<file path="config.mk">
export PLATFORM = asap7
export DESIGN_NAME = audio_i2s_out
export DESIGN_NICKNAME = d
export VERILOG_FILES = /design/src/rtl/audio_i2s_out.sv
export SDC_FILE = /design/constraint.sdc
export NUM_CORES = 1
export LEC_CHECK = 0
export ABC_AREA = 0
export BUFFER_PORTS_ARGS = -buffer_cell BUFx3_ASAP7_75t_R
export CAP_MARGIN = 10
export CORE_MARGIN = 1.5
export CORE_UTILIZATION = 60
export CORNER = WC
export CTS_CLUSTER_DIAMETER = 40
export DETAILED_ROUTE_END_ITERATION = 7
export PLACE_DENSITY = 0.9
export SLEW_MARGIN = 25
export SYNTH_ARGS = -nofsm -noshare
export SYNTH_HDL_FRONTEND = slang
export SYNTH_SLANG_ARGS = --single-unit
</file>
<file path="constraint.sdc">
# times in ps, capacitances in fF
create_clock -name clk -period 1356 [get_ports clk]
set_input_delay 271.2 -clock clk [delete_from_list [all_inputs] [get_ports clk]]
set_output_delay 271.2 -clock clk [all_outputs]
set_load 5 [all_outputs]
</file>
<file path="src/rtl/audio_i2s_out.sv">
// PSG + PCM stereo mixer with saturation, and the I2S serializer that owns the frame timebase.
// One frame is 64 BCK periods; next_sample pulses at each frame start.
module audio_i2s_out #(
   parameter int unsigned CLK_DIV = 4
) (
   input  logic        rst,
   input  logic        clk,
   input  logic        enable,
   input  logic [15:0] psg_left,
   input  logic [15:0] psg_right,
   input  logic [15:0] pcm_left,
   input  logic [15:0] pcm_right,
   output logic        next_sample,
   output logic        i2s_bck,
   output logic        i2s_lrck,
   output logic        i2s_data
);

   localparam logic [7:0] DIV_LAST = 8'(CLK_DIV - 1);

   logic [7:0]  div_cnt;
   logic [5:0]  bit_cnt;
   logic [5:0]  bit_nxt;
   logic [15:0] mix_l;
   logic [15:0] mix_r;
   logic [15:0] left_hold;
   logic [15:0] right_hold;
   logic [3:0]  l_idx;
   logic [3:0]  r_idx;
   logic        shift_ev;
   logic        data_nxt;

   function automatic logic [15:0] sat_add(input logic [15:0] a, input logic [15:0] b);
      logic [16:0] sum;
      sum = {a[15], a} + {b[15], b};
      if (sum[16] != sum[15])
         sat_add = sum[16] ? 16'h8000 : 16'h7FFF;
      else
         sat_add = sum[15:0];
   endfunction

   // Shift event is the bck 1->0 transition; bit_nxt is the slot position it enters.
   always_comb begin
      shift_ev = (div_cnt == DIV_LAST) && i2s_bck;
      bit_nxt  = bit_cnt + 6'd1;
      l_idx    = 4'(6'd16 - bit_nxt);
      r_idx    = 4'(6'd48 - bit_nxt);
      data_nxt = 1'b0;
      if (bit_nxt >= 6'd1 && bit_nxt <= 6'd16)
         data_nxt = left_hold[l_idx];
      else if (bit_nxt >= 6'd33 && bit_nxt <= 6'd48)
         data_nxt = right_hold[r_idx];
   end

   always_ff @(posedge clk or posedge rst) begin
      if (rst) begin
         mix_l <= '0;
         mix_r <= '0;
      end else begin
         mix_l <= sat_add(psg_left, pcm_left);
         mix_r <= sat_add(psg_right, pcm_right);
      end
   end

   always_ff @(posedge clk or posedge rst) begin
      if (rst) begin
         div_cnt     <= '0;
         bit_cnt     <= '1;
         i2s_bck     <= 1'b0;
         i2s_lrck    <= 1'b0;
         i2s_data    <= 1'b0;
         next_sample <= 1'b0;
      end else if (!enable) begin
         div_cnt     <= '0;
         bit_cnt     <= '1;
         i2s_bck     <= 1'b0;
         i2s_lrck    <= 1'b0;
         i2s_data    <= 1'b0;
         next_sample <= 1'b0;
      end else begin
         next_sample <= 1'b0;
         if (div_cnt == DIV_LAST) begin
            div_cnt <= '0;
            i2s_bck <= ~i2s_bck;
         end else begin
            div_cnt <= div_cnt + 8'd1;
         end
         if (shift_ev) begin
            bit_cnt  <= bit_nxt;
            i2s_lrck <= bit_nxt[5];
            i2s_data <= data_nxt;
            if (bit_nxt == '0)
               next_sample <= 1'b1;
         end
      end
   end

   // Holds survive enable drops; only rst clears them.
   always_ff @(posedge clk or posedge rst) begin
      if (rst) begin
         left_hold  <= '0;
         right_hold <= '0;
      end else if (enable && shift_ev && bit_nxt == '0) begin
         left_hold  <= mix_l;
         right_hold <= mix_r;
      end
   end

endmodule
</file>
Yosys cells after proc, flatten, opt, wreduce, memory -nomap -nowiden. Index checks and enable logic that the tools add are counted.

Register bits after elaboration: 82. Bits in latches: 0. Memory bits (writable): 0. ROM bits: 0. Input bits: 67. Output and inout bits: 4. Logic and storage cells: 57. Memories: 0.

$add $sub $neg: 6. $mul: 0. Divide/modulo/power cells: 0. Order comparisons: 6. Equal/unequal tests: 5. Shift operators: 0. Mux-type cells: 23. Bitwise operators: 1. Reductions and logical operators: 6.

Operators by type and width (number): 2-to-1 mux 16 bit (4); adder 16 x 16 -> 17 bit (2); 2-to-1 mux 8 bit (2); 2-to-1 mux 1 bit (13); 2-to-1 mux 6 bit (2); < comparator 4 x 5 -> 1 bit, second input constant (2); adder 8 x 1 -> 8 bit, second input constant (1); binary-select mux 1 bit (select 4 bit) (2); equality test 8 x 2 -> 1 bit, second input constant (1); subtractor 1 x 4 -> 4 bit, first input constant (2); adder 6 x 1 -> 6 bit, second input constant (1); greater-or-equal comparator 6 x 1 -> 1 bit, second input constant (1); greater-or-equal comparator 6 bit, second input constant (1); <= comparator 6 x 5 -> 1 bit, second input constant (1); <= comparator 6 bit, second input constant (1); zero test 6 bit (1); logical AND 1 bit (5); inequality test 2 x 1 -> 1 bit, second input constant (2); inequality test 1 bit (2); NOT 1 bit (1).

Logic depth before layout (Yosys ltp). Gate-level depths: netlist (run 1).

Depth in word-level cells: 8. Gate-level depth with buffers: 13. Depth with buffers taken out: 11.

Least setup slack after synthesis (run 1). Ideal clock, no wire load.

Kind: input to register. Start: input port pcm_right[5]. End: register mix_r[12]. Library setup time: 11.2 ps. Arrival: 916.8 ps. Required time: 1344.8 ps. Path slack: 428.0 ps. Stages on the path: 12. Buffers on the path: 1. Cells stage by stage: XOR2x2 -> AND5x1 -> AO32x1 -> AO221x1 -> MAJx2 -> MAJx2 -> FAx1 -> NOR2x1 -> OR2x2 -> AO21x1 -> OA211x2 -> BUFx2.

Cells in the longest elaborated chain, start to end: 3. Elaborated cells between the ends (all ways): 4. Classes of those cells: 1 x add/sub; 1 x eq/ne; 2 x mux.

Ends and longest elaborated chain: start: declaration (RTL line 12) `input logic [15:0] pcm_right,`; adder 16 x 16 -> 17 bit (*) (RTL line 35) `sum = {a[15], a} + {b[15], b};`; 2-to-1 mux 16 bit or inequality test 1 bit (tied branches) (RTL line 37, 36); 2-to-1 mux 16 bit (*) (RTL line 36) `if (sum[16] != sum[15])`; end signal: assignment (RTL line 61) `mix_r <= sat_add(psg_right, pcm_right);`; end: declaration (RTL line 25) `logic [15:0] mix_r;`.

Every way passes the cells marked *; elsewhere a longest branch is shown, timed or not. A chain may end at the register's enable or synchronous reset.

Worst setup path in the final report (run 1).
Start: input port pcm_right[6]. End: register mix_r[14].

Same word-level chain as after synthesis.

==> impl_metrics.tcl, run 1 <==
set metrics [dict create \
    status "finished, final reports clean" \
    rr_endpoint "left_hold[6]$_DFFE_PP0P_" \
    slew-limit-headroom 0.3216 \
    fmax_mhz 1050 \
    hp-class "reg -> reg" \
    drv_cap 0 \
    route.m3.wl_um 722 \
    placedInstanceArea_um2 93.82 \
    worstMarginPinSlew_ps 217.1 \
    die_h_um 14.77 \
    hpwl_um 1105 \
    cts_root_buf "BUFx4" \
    drt.antenna.violating_nets 0 \
    cts_max_level 3 \
    die_area_um2 218.1 \
    rr_worst_depth 6 \
    power_density_nw_per_um2 1513 \
    cts_sinks 82 \
    avgRoutedWirePerCell_um 1.700 \
    drc_errors 0 \
    drive_gt1_frac 0.4401 \
    cp-start-kind "input port" \
    p_leak_uw 0.9981 \
    num_rows 43 \
    post-cts-setup-buffers 0 \
    arrival_ps 1015 \
    clkTransAtPathRegs_ps 36 \
    vdd_drop_max_mv 0.6677 \
    setup_tns_ps 0 \
    finClkSkew_ps 6.457 \
    area_growth_pct 15.42 \
    syn-cell-area_um2 83.09 \
    rsz0062_at_grt "no" \
    finalCritPeriodShare 0.7021 \
    crit_end "mix_r[14]$_DFF_PP0_" \
    grt_max_degree 57 \
    synth_cell_types 42 \
    path_max_fanout 16 \
    setup.worst_path.start "pcm_right[6]" \
    synth.largest_area_cell "DFFASRHQNx1" \
    r2r_start "bit_cnt[1]$_DFFE_PP1P_" \
    slew_violations 0 \
    critPathCaptureType "register" \
    synth_common_cells "DFFASRHQNx1, AND2x2, AO21x1" \
    core_um2 136.0 \
    cts_buffers 9 \
    cts_hold_buffers 0 \
    synth_most_common_cell "DFFASRHQNx1" \
    drtIter0Drc 99 \
    die_x_um 14.77 \
    io_buffers 70 \
    grt_usage 0.07879 \
    design_area_um2 95.91 \
    setup_violations 0 \
    grt_pass1_vias 5256 \
    avgSynthCellArea_um2 0.1471 \
    clk-insertion-delay-late_ps 93 \
    ys_warn_count 1 \
    required_ps 1419 \
    rrSetupSlack_ps 770 \
    yosys-top-cells-area "DFFASRHQNx1, XOR2x2, AND2x2" \
    synth_cells 565 \
    fillCellCount 679 \
    cts_tree "done" \
    post_cts_resize_count 0 \
    synthArstFlopShare 1.000 \
    hold_path_depth 1 \
    grt_overflow 0 \
    wl_um 1367 \
    wl_m2_um 464 \
    ys_ff_latch 82 \
    drt-vias-per-instance 6.835 \
    n_antenna_cell 0 \
    worst-setup-path-type "in -> reg" \
    nNetsFinal 784 \
    finalCriticalPeriod_ps 952.1 \
    vias 5495 \
    dr.pass1.iters 4 \
    yosysSeqAreaShare 0.3741 \
    hold_slack_ps 69.39 \
    grt_pass1_wl_um 2317 \
    io_pins 71 \
    place_congestion 0.5149 \
    hold_viol 0 \
    initial_core_util 0.6108 \
    clk_path_buf_depth 2 \
    netlist.area_leader.share 0.3741 \
    synth-main-ff-cell "DFFASRHQNx1" \
    m4_wirelength_um 129 \
]
-- per-layer routing --
layer	global-route usage	part of all wire	vias to the layer above
M7	0	0	-
M6	0	0	0
M5	0.02709	0.037	0
M4	0.02701	0.094	45
M3	0.1694	0.53	278
M2	0.1603	0.34	3021
M1	-	-	2151
-- layout by cell type, fill, tap and decap left out, drive strengths merged, types with 8 or more instances in the layout --
| master | count |
|---|---|
| BUF | 89 |
| NAND2 | 42 |
| OA21 | 18 |
| INV | 46 |
| XNOR2 | 18 |
| XOR2 | 34 |
| AOI21 | 27 |
| NOR2 | 10 |
| AND2 | 74 |
| AO221 | 9 |
| AO21 | 47 |
| OA211 | 21 |
| DFFASRHQN | 82 |
| OR2 | 16 |
| MAJ | 23 |
| OR3 | 13 |
| AND3 | 14 |
| TIEHI | 82 |
| OAI21 | 8 |
-- stage by stage --
| step | util | setup slack, ps | total power [uW] | cells |
|---|---|---|---|---|
| 6_report | 0.7050 | 403.9 | 145.1 | 804 |
| 5_1_grt | 0.7050 | 383.4 | 149.8 | 804 |
| 4_1_cts | 0.7011 | 406.9 | 144.9 | 802 |
| 3_5_place_dp | 0.6896 | 303.2 | 114.4 | 786 |
| 3_3_place_gp | 0.6896 | 333.7 | 113.2 | 786 |
| 2_1_floorplan | - | 428.0 | 105.6 | 646 |
-- area by class of cell --
class | count | area, um^2 | area share
Timing Repair Buffer | 77 | 7.028 | 0.07327
Clock inverter | 4 | 0.3208 | 0.003344
Tie cell | 82 | 3.587 | 0.03740
Multi-Input combinational cell | 419 | 48.27 | 0.5033
Inverter | 42 | 1.866 | 0.01946
Tap cell | 86 | 2.508 | 0.02615
Clock buffer | 12 | 1.239 | 0.01292
Sequential cell | 82 | 31.08 | 0.3241
-- worst min path at each step --
| stage | start | endpoint | slack (ps) |
|---|---|---|---|
| global route | mix_r[8]$_DFF_PP0_ | right_hold[8]$_DFFE_PP0P_ | 73 |
| detailed placement | mix_l[3]$_DFF_PP0_ | left_hold[3]$_DFFE_PP0P_ | 75 |
| finish | mix_r[8]$_DFF_PP0_ | right_hold[8]$_DFFE_PP0P_ | 69 |
| CTS | mix_r[3]$_DFF_PP0_ | right_hold[3]$_DFFE_PP0P_ | 70 |
| global placement | mix_r[8]$_DFF_PP0_ | right_hold[8]$_DFFE_PP0P_ | 75 |
| floorplan | mix_r[1]$_DFF_PP0_ | right_hold[1]$_DFFE_PP0P_ | 74 |
-- power breakdown --
part / switching (uW) / internal [uW] / leakage, uW
Sequential: 4.27 / 58.4 / 0.211
Clock: 18.2 / 13.5 / 0.0250
Combinational: 22.2 / 27.6 / 0.762
Total: 44.7 / 99.5 / 0.998
-- kinds of logic after synthesis --
logic type               Yosys count  share of synthesized area
XOR/XNOR                          52                     0.1004
AO/OA/AOI/OAI                    157                     0.2274
buffers and inverters             63                    0.04439
flip-flops                        82                     0.3741
other                              1                  0.0005264
adder cells (fa/ha/maj)           27                    0.04615
AND/OR/NAND/NOR                  183                     0.2071
-- worst max-delay path, stage by stage --
cell     delay, ps
BUFx3           26
XOR2x2          61
AND5x1          61
AO32x1          56
AO221x1         59
MAJx2           41
MAJx2           36
FAx1           144
NOR2x1         122
OR2x2           65
OA31x2          38
OA21x2          32
-- state kept, by name, summed over array words and instances (netlist names) --
signal       count
i2s_bck          1
right_hold      16
left_hold       16
div_cnt          8
i2s_lrck         1
mix_r           16
bit_cnt          6
mix_l           16
i2s_data         1
next_sample      1
(Power assumes the default switching activity.)
==> run 2, diff against run 1 <==
==> constraint.sdc (replaced) <==
# times in ps, capacitances in fF
create_clock -name clk -period 960 [get_ports clk]
set_input_delay 192 -clock clk [delete_from_list [all_inputs] [get_ports clk]]
set_output_delay 192 -clock clk [all_outputs]
set_load 5 [all_outputs]
==> run 2 against run 1 <==
Die area stayed put. Sequential share of layout area hardly changed. Worst setup slack worse by 290 ps. Via count is 0.76% higher. Critical path type unchanged. Critical endpoint unchanged. Largest cell class unchanged.
==> impl_metrics.tcl, run 2 (synthesis results as in run 1) <==
set metrics [dict create \
    finalCritPeriodShare 0.8775 \
    critPathTopFamily "adder cells" \
    worst-setup-path-type "in -> reg" \
    crit_top_cell "MAJx2" \
    drt-vias-per-instance 6.895 \
    drc_errors 0 \
    vdd_drop_max_mv 0.9489 \
    drt.antenna.violating_nets 0 \
    grt_usage 0.08054 \
    placedInstanceArea_um2 94.25 \
    die_h_um 14.77 \
    crit_end "mix_r[14]$_DFF_PP0_" \
    clk_path_buf_depth 2 \
    grt_pass1_vias 5381 \
    rsz0062_at_grt "no" \
    status "finished, final reports clean" \
    power_density_nw_per_um2 2142 \
    core_um2 136.0 \
    io_pins 71 \
    clk-insertion-delay-late_ps 91 \
    drtIter0Drc 114 \
    cts_hold_buffers 0 \
    slew-limit-headroom 0.3334 \
    cts_buffers 9 \
    dr.pass1.iters 3 \
    worstMarginPinSlew_ps 213.3 \
    drv_cap 0 \
    r2r_start "bit_cnt[1]$_DFFE_PP1P_" \
    avgRoutedWirePerCell_um 1.730 \
    cts_sinks 82 \
    finalCriticalPeriod_ps 842.4 \
    arrival_ps 903 \
    clkTransAtPathRegs_ps 36 \
    area_growth_pct 15.25 \
    post-cts-setup-buffers 0 \
    grt_pass1_wl_um 2355 \
    place_congestion 0.5179 \
    fmax_mhz 1187 \
    post_cts_resize_count 0 \
    hold_viol 0 \
    rr_endpoint "right_hold[14]$_DFFE_PP0P_" \
    finClkSkew_ps 5.874 \
    fillCellCount 661 \
    slowest_delay_ps 147 \
    die_area_um2 218.1 \
    design_area_um2 95.76 \
    rrSetupSlack_ps 376 \
    n_antenna_cell 0 \
    grt_overflow 0 \
    initial_core_util 0.6108 \
    critPathCaptureType "register" \
    cts_tree "done" \
    cp-start-kind "input port" \
    nNetsFinal 785 \
    path_max_fanout 14 \
    rr_worst_depth 6 \
    layout_common_cells "DFFASRHQNx1, TIEHIx1, BUFx3, AND2x2, AO21x1" \
    path_cells "BUFx3 -> XOR2x2 -> AND5x1 -> AO32x1 -> AO221x1 -> MAJx2 -> MAJx2 -> FAx1 -> NAND2x1 -> OA31x2 -> OA21x2" \
    setup_violations 0 \
    cp_num_cells 11 \
    cts_root_buf "BUFx4" \
    slew_violations 0 \
    setup_tns_ps 0 \
    cts_max_level 3 \
    hpwl_um 1152 \
    critPathBufInv 1 \
    required_ps 1020 \
    fin_util 0.7039 \
    min_from "mix_r[8]$_DFF_PP0_" \
    num_rows 43 \
    drive_gt1_frac 0.4393 \
    wl_um 1389 \
    hp-class "reg -> reg" \
    cp_slowest_cell "FAx1" \
    vias 5537 \
    setup.worst_path.start "pcm_right[5]" \
    die_x_um 14.77 \
    io_buffers 70 \
    grt_max_degree 45 \
    p_leak_uw 0.9957 \
]
==> run 2: changes by cell type in the layout (fill, tap and decap cells not counted) <==
cell,change
BUFx12f,-2
BUFx10,+2
INVx4,-2
BUFx6f,+1
==> run 2: worst min-delay path by stage <==
| stage | to | slack, ps | depth (start not counted) |
|---|---|---|---|
| after global routing | right_hold[8]$_DFFE_PP0P_ | 71 | 1 |
| after CTS | right_hold[8]$_DFFE_PP0P_ | 70 | 1 |
| after detailed placement | left_hold[5]$_DFFE_PP0P_ | 75 | 1 |
| final | right_hold[8]$_DFFE_PP0P_ | 68 | 1 |
| after global placement | right_hold[3]$_DFFE_PP0P_ | 75 | 1 |
| after floorplan | right_hold[1]$_DFFE_PP0P_ | 74 | 1 |
==> run 2: metrics by stage <==
stage | hold slack, ps | power, uW | std cells | setup WS (ps)
after global placement | 74.52 | 159.6 | 787 | 37.62
after global routing | 70.63 | 211.8 | 803 | 95.74
after floorplan | 74.07 | 148.7 | 646 | 111.2
after detailed placement | 75.29 | 161.9 | 789 | 17.40
after CTS | 69.56 | 205.3 | 803 | 115.4
final | 67.96 | 205.1 | 803 | 117.6
==> run 2: area by class of cell <==
type                            instances  area [um^2]  area share
Multi-Input combinational cell        419        48.27      0.5041
Sequential cell                        82        31.08      0.3246
Timing Repair Buffer                   78        6.926     0.07232
Tie cell                               82        3.587     0.03745
Tap cell                               86        2.508     0.02619
Inverter                               42        1.866     0.01949
Clock buffer                           12        1.371     0.01431
Clock inverter                          2       0.1458    0.001523
==> run 2: where the power goes <==
part | leakage [uW] | total [uW] | internal, uW | switching [uW]
registers | 0.211 | 89.1 | 82.6 | 6.25
clock network | 0.0255 | 44.9 | 20.8 | 24.1
logic | 0.759 | 71.1 | 38.8 | 31.5
total | 0.996 | 205 | 142 | 61.8
==> run 2: per-layer routing <==
layer	wire [um]	part of all wire	track usage	vias up
M1	-	-	-	2151
M6	0	0	0	0
M2	468	0.34	0.1641	3045
M3	739	0.53	0.1759	302
M4	132	0.095	0.02591	39
M7	0	0	0	-
M5	49	0.035	0.02557	0
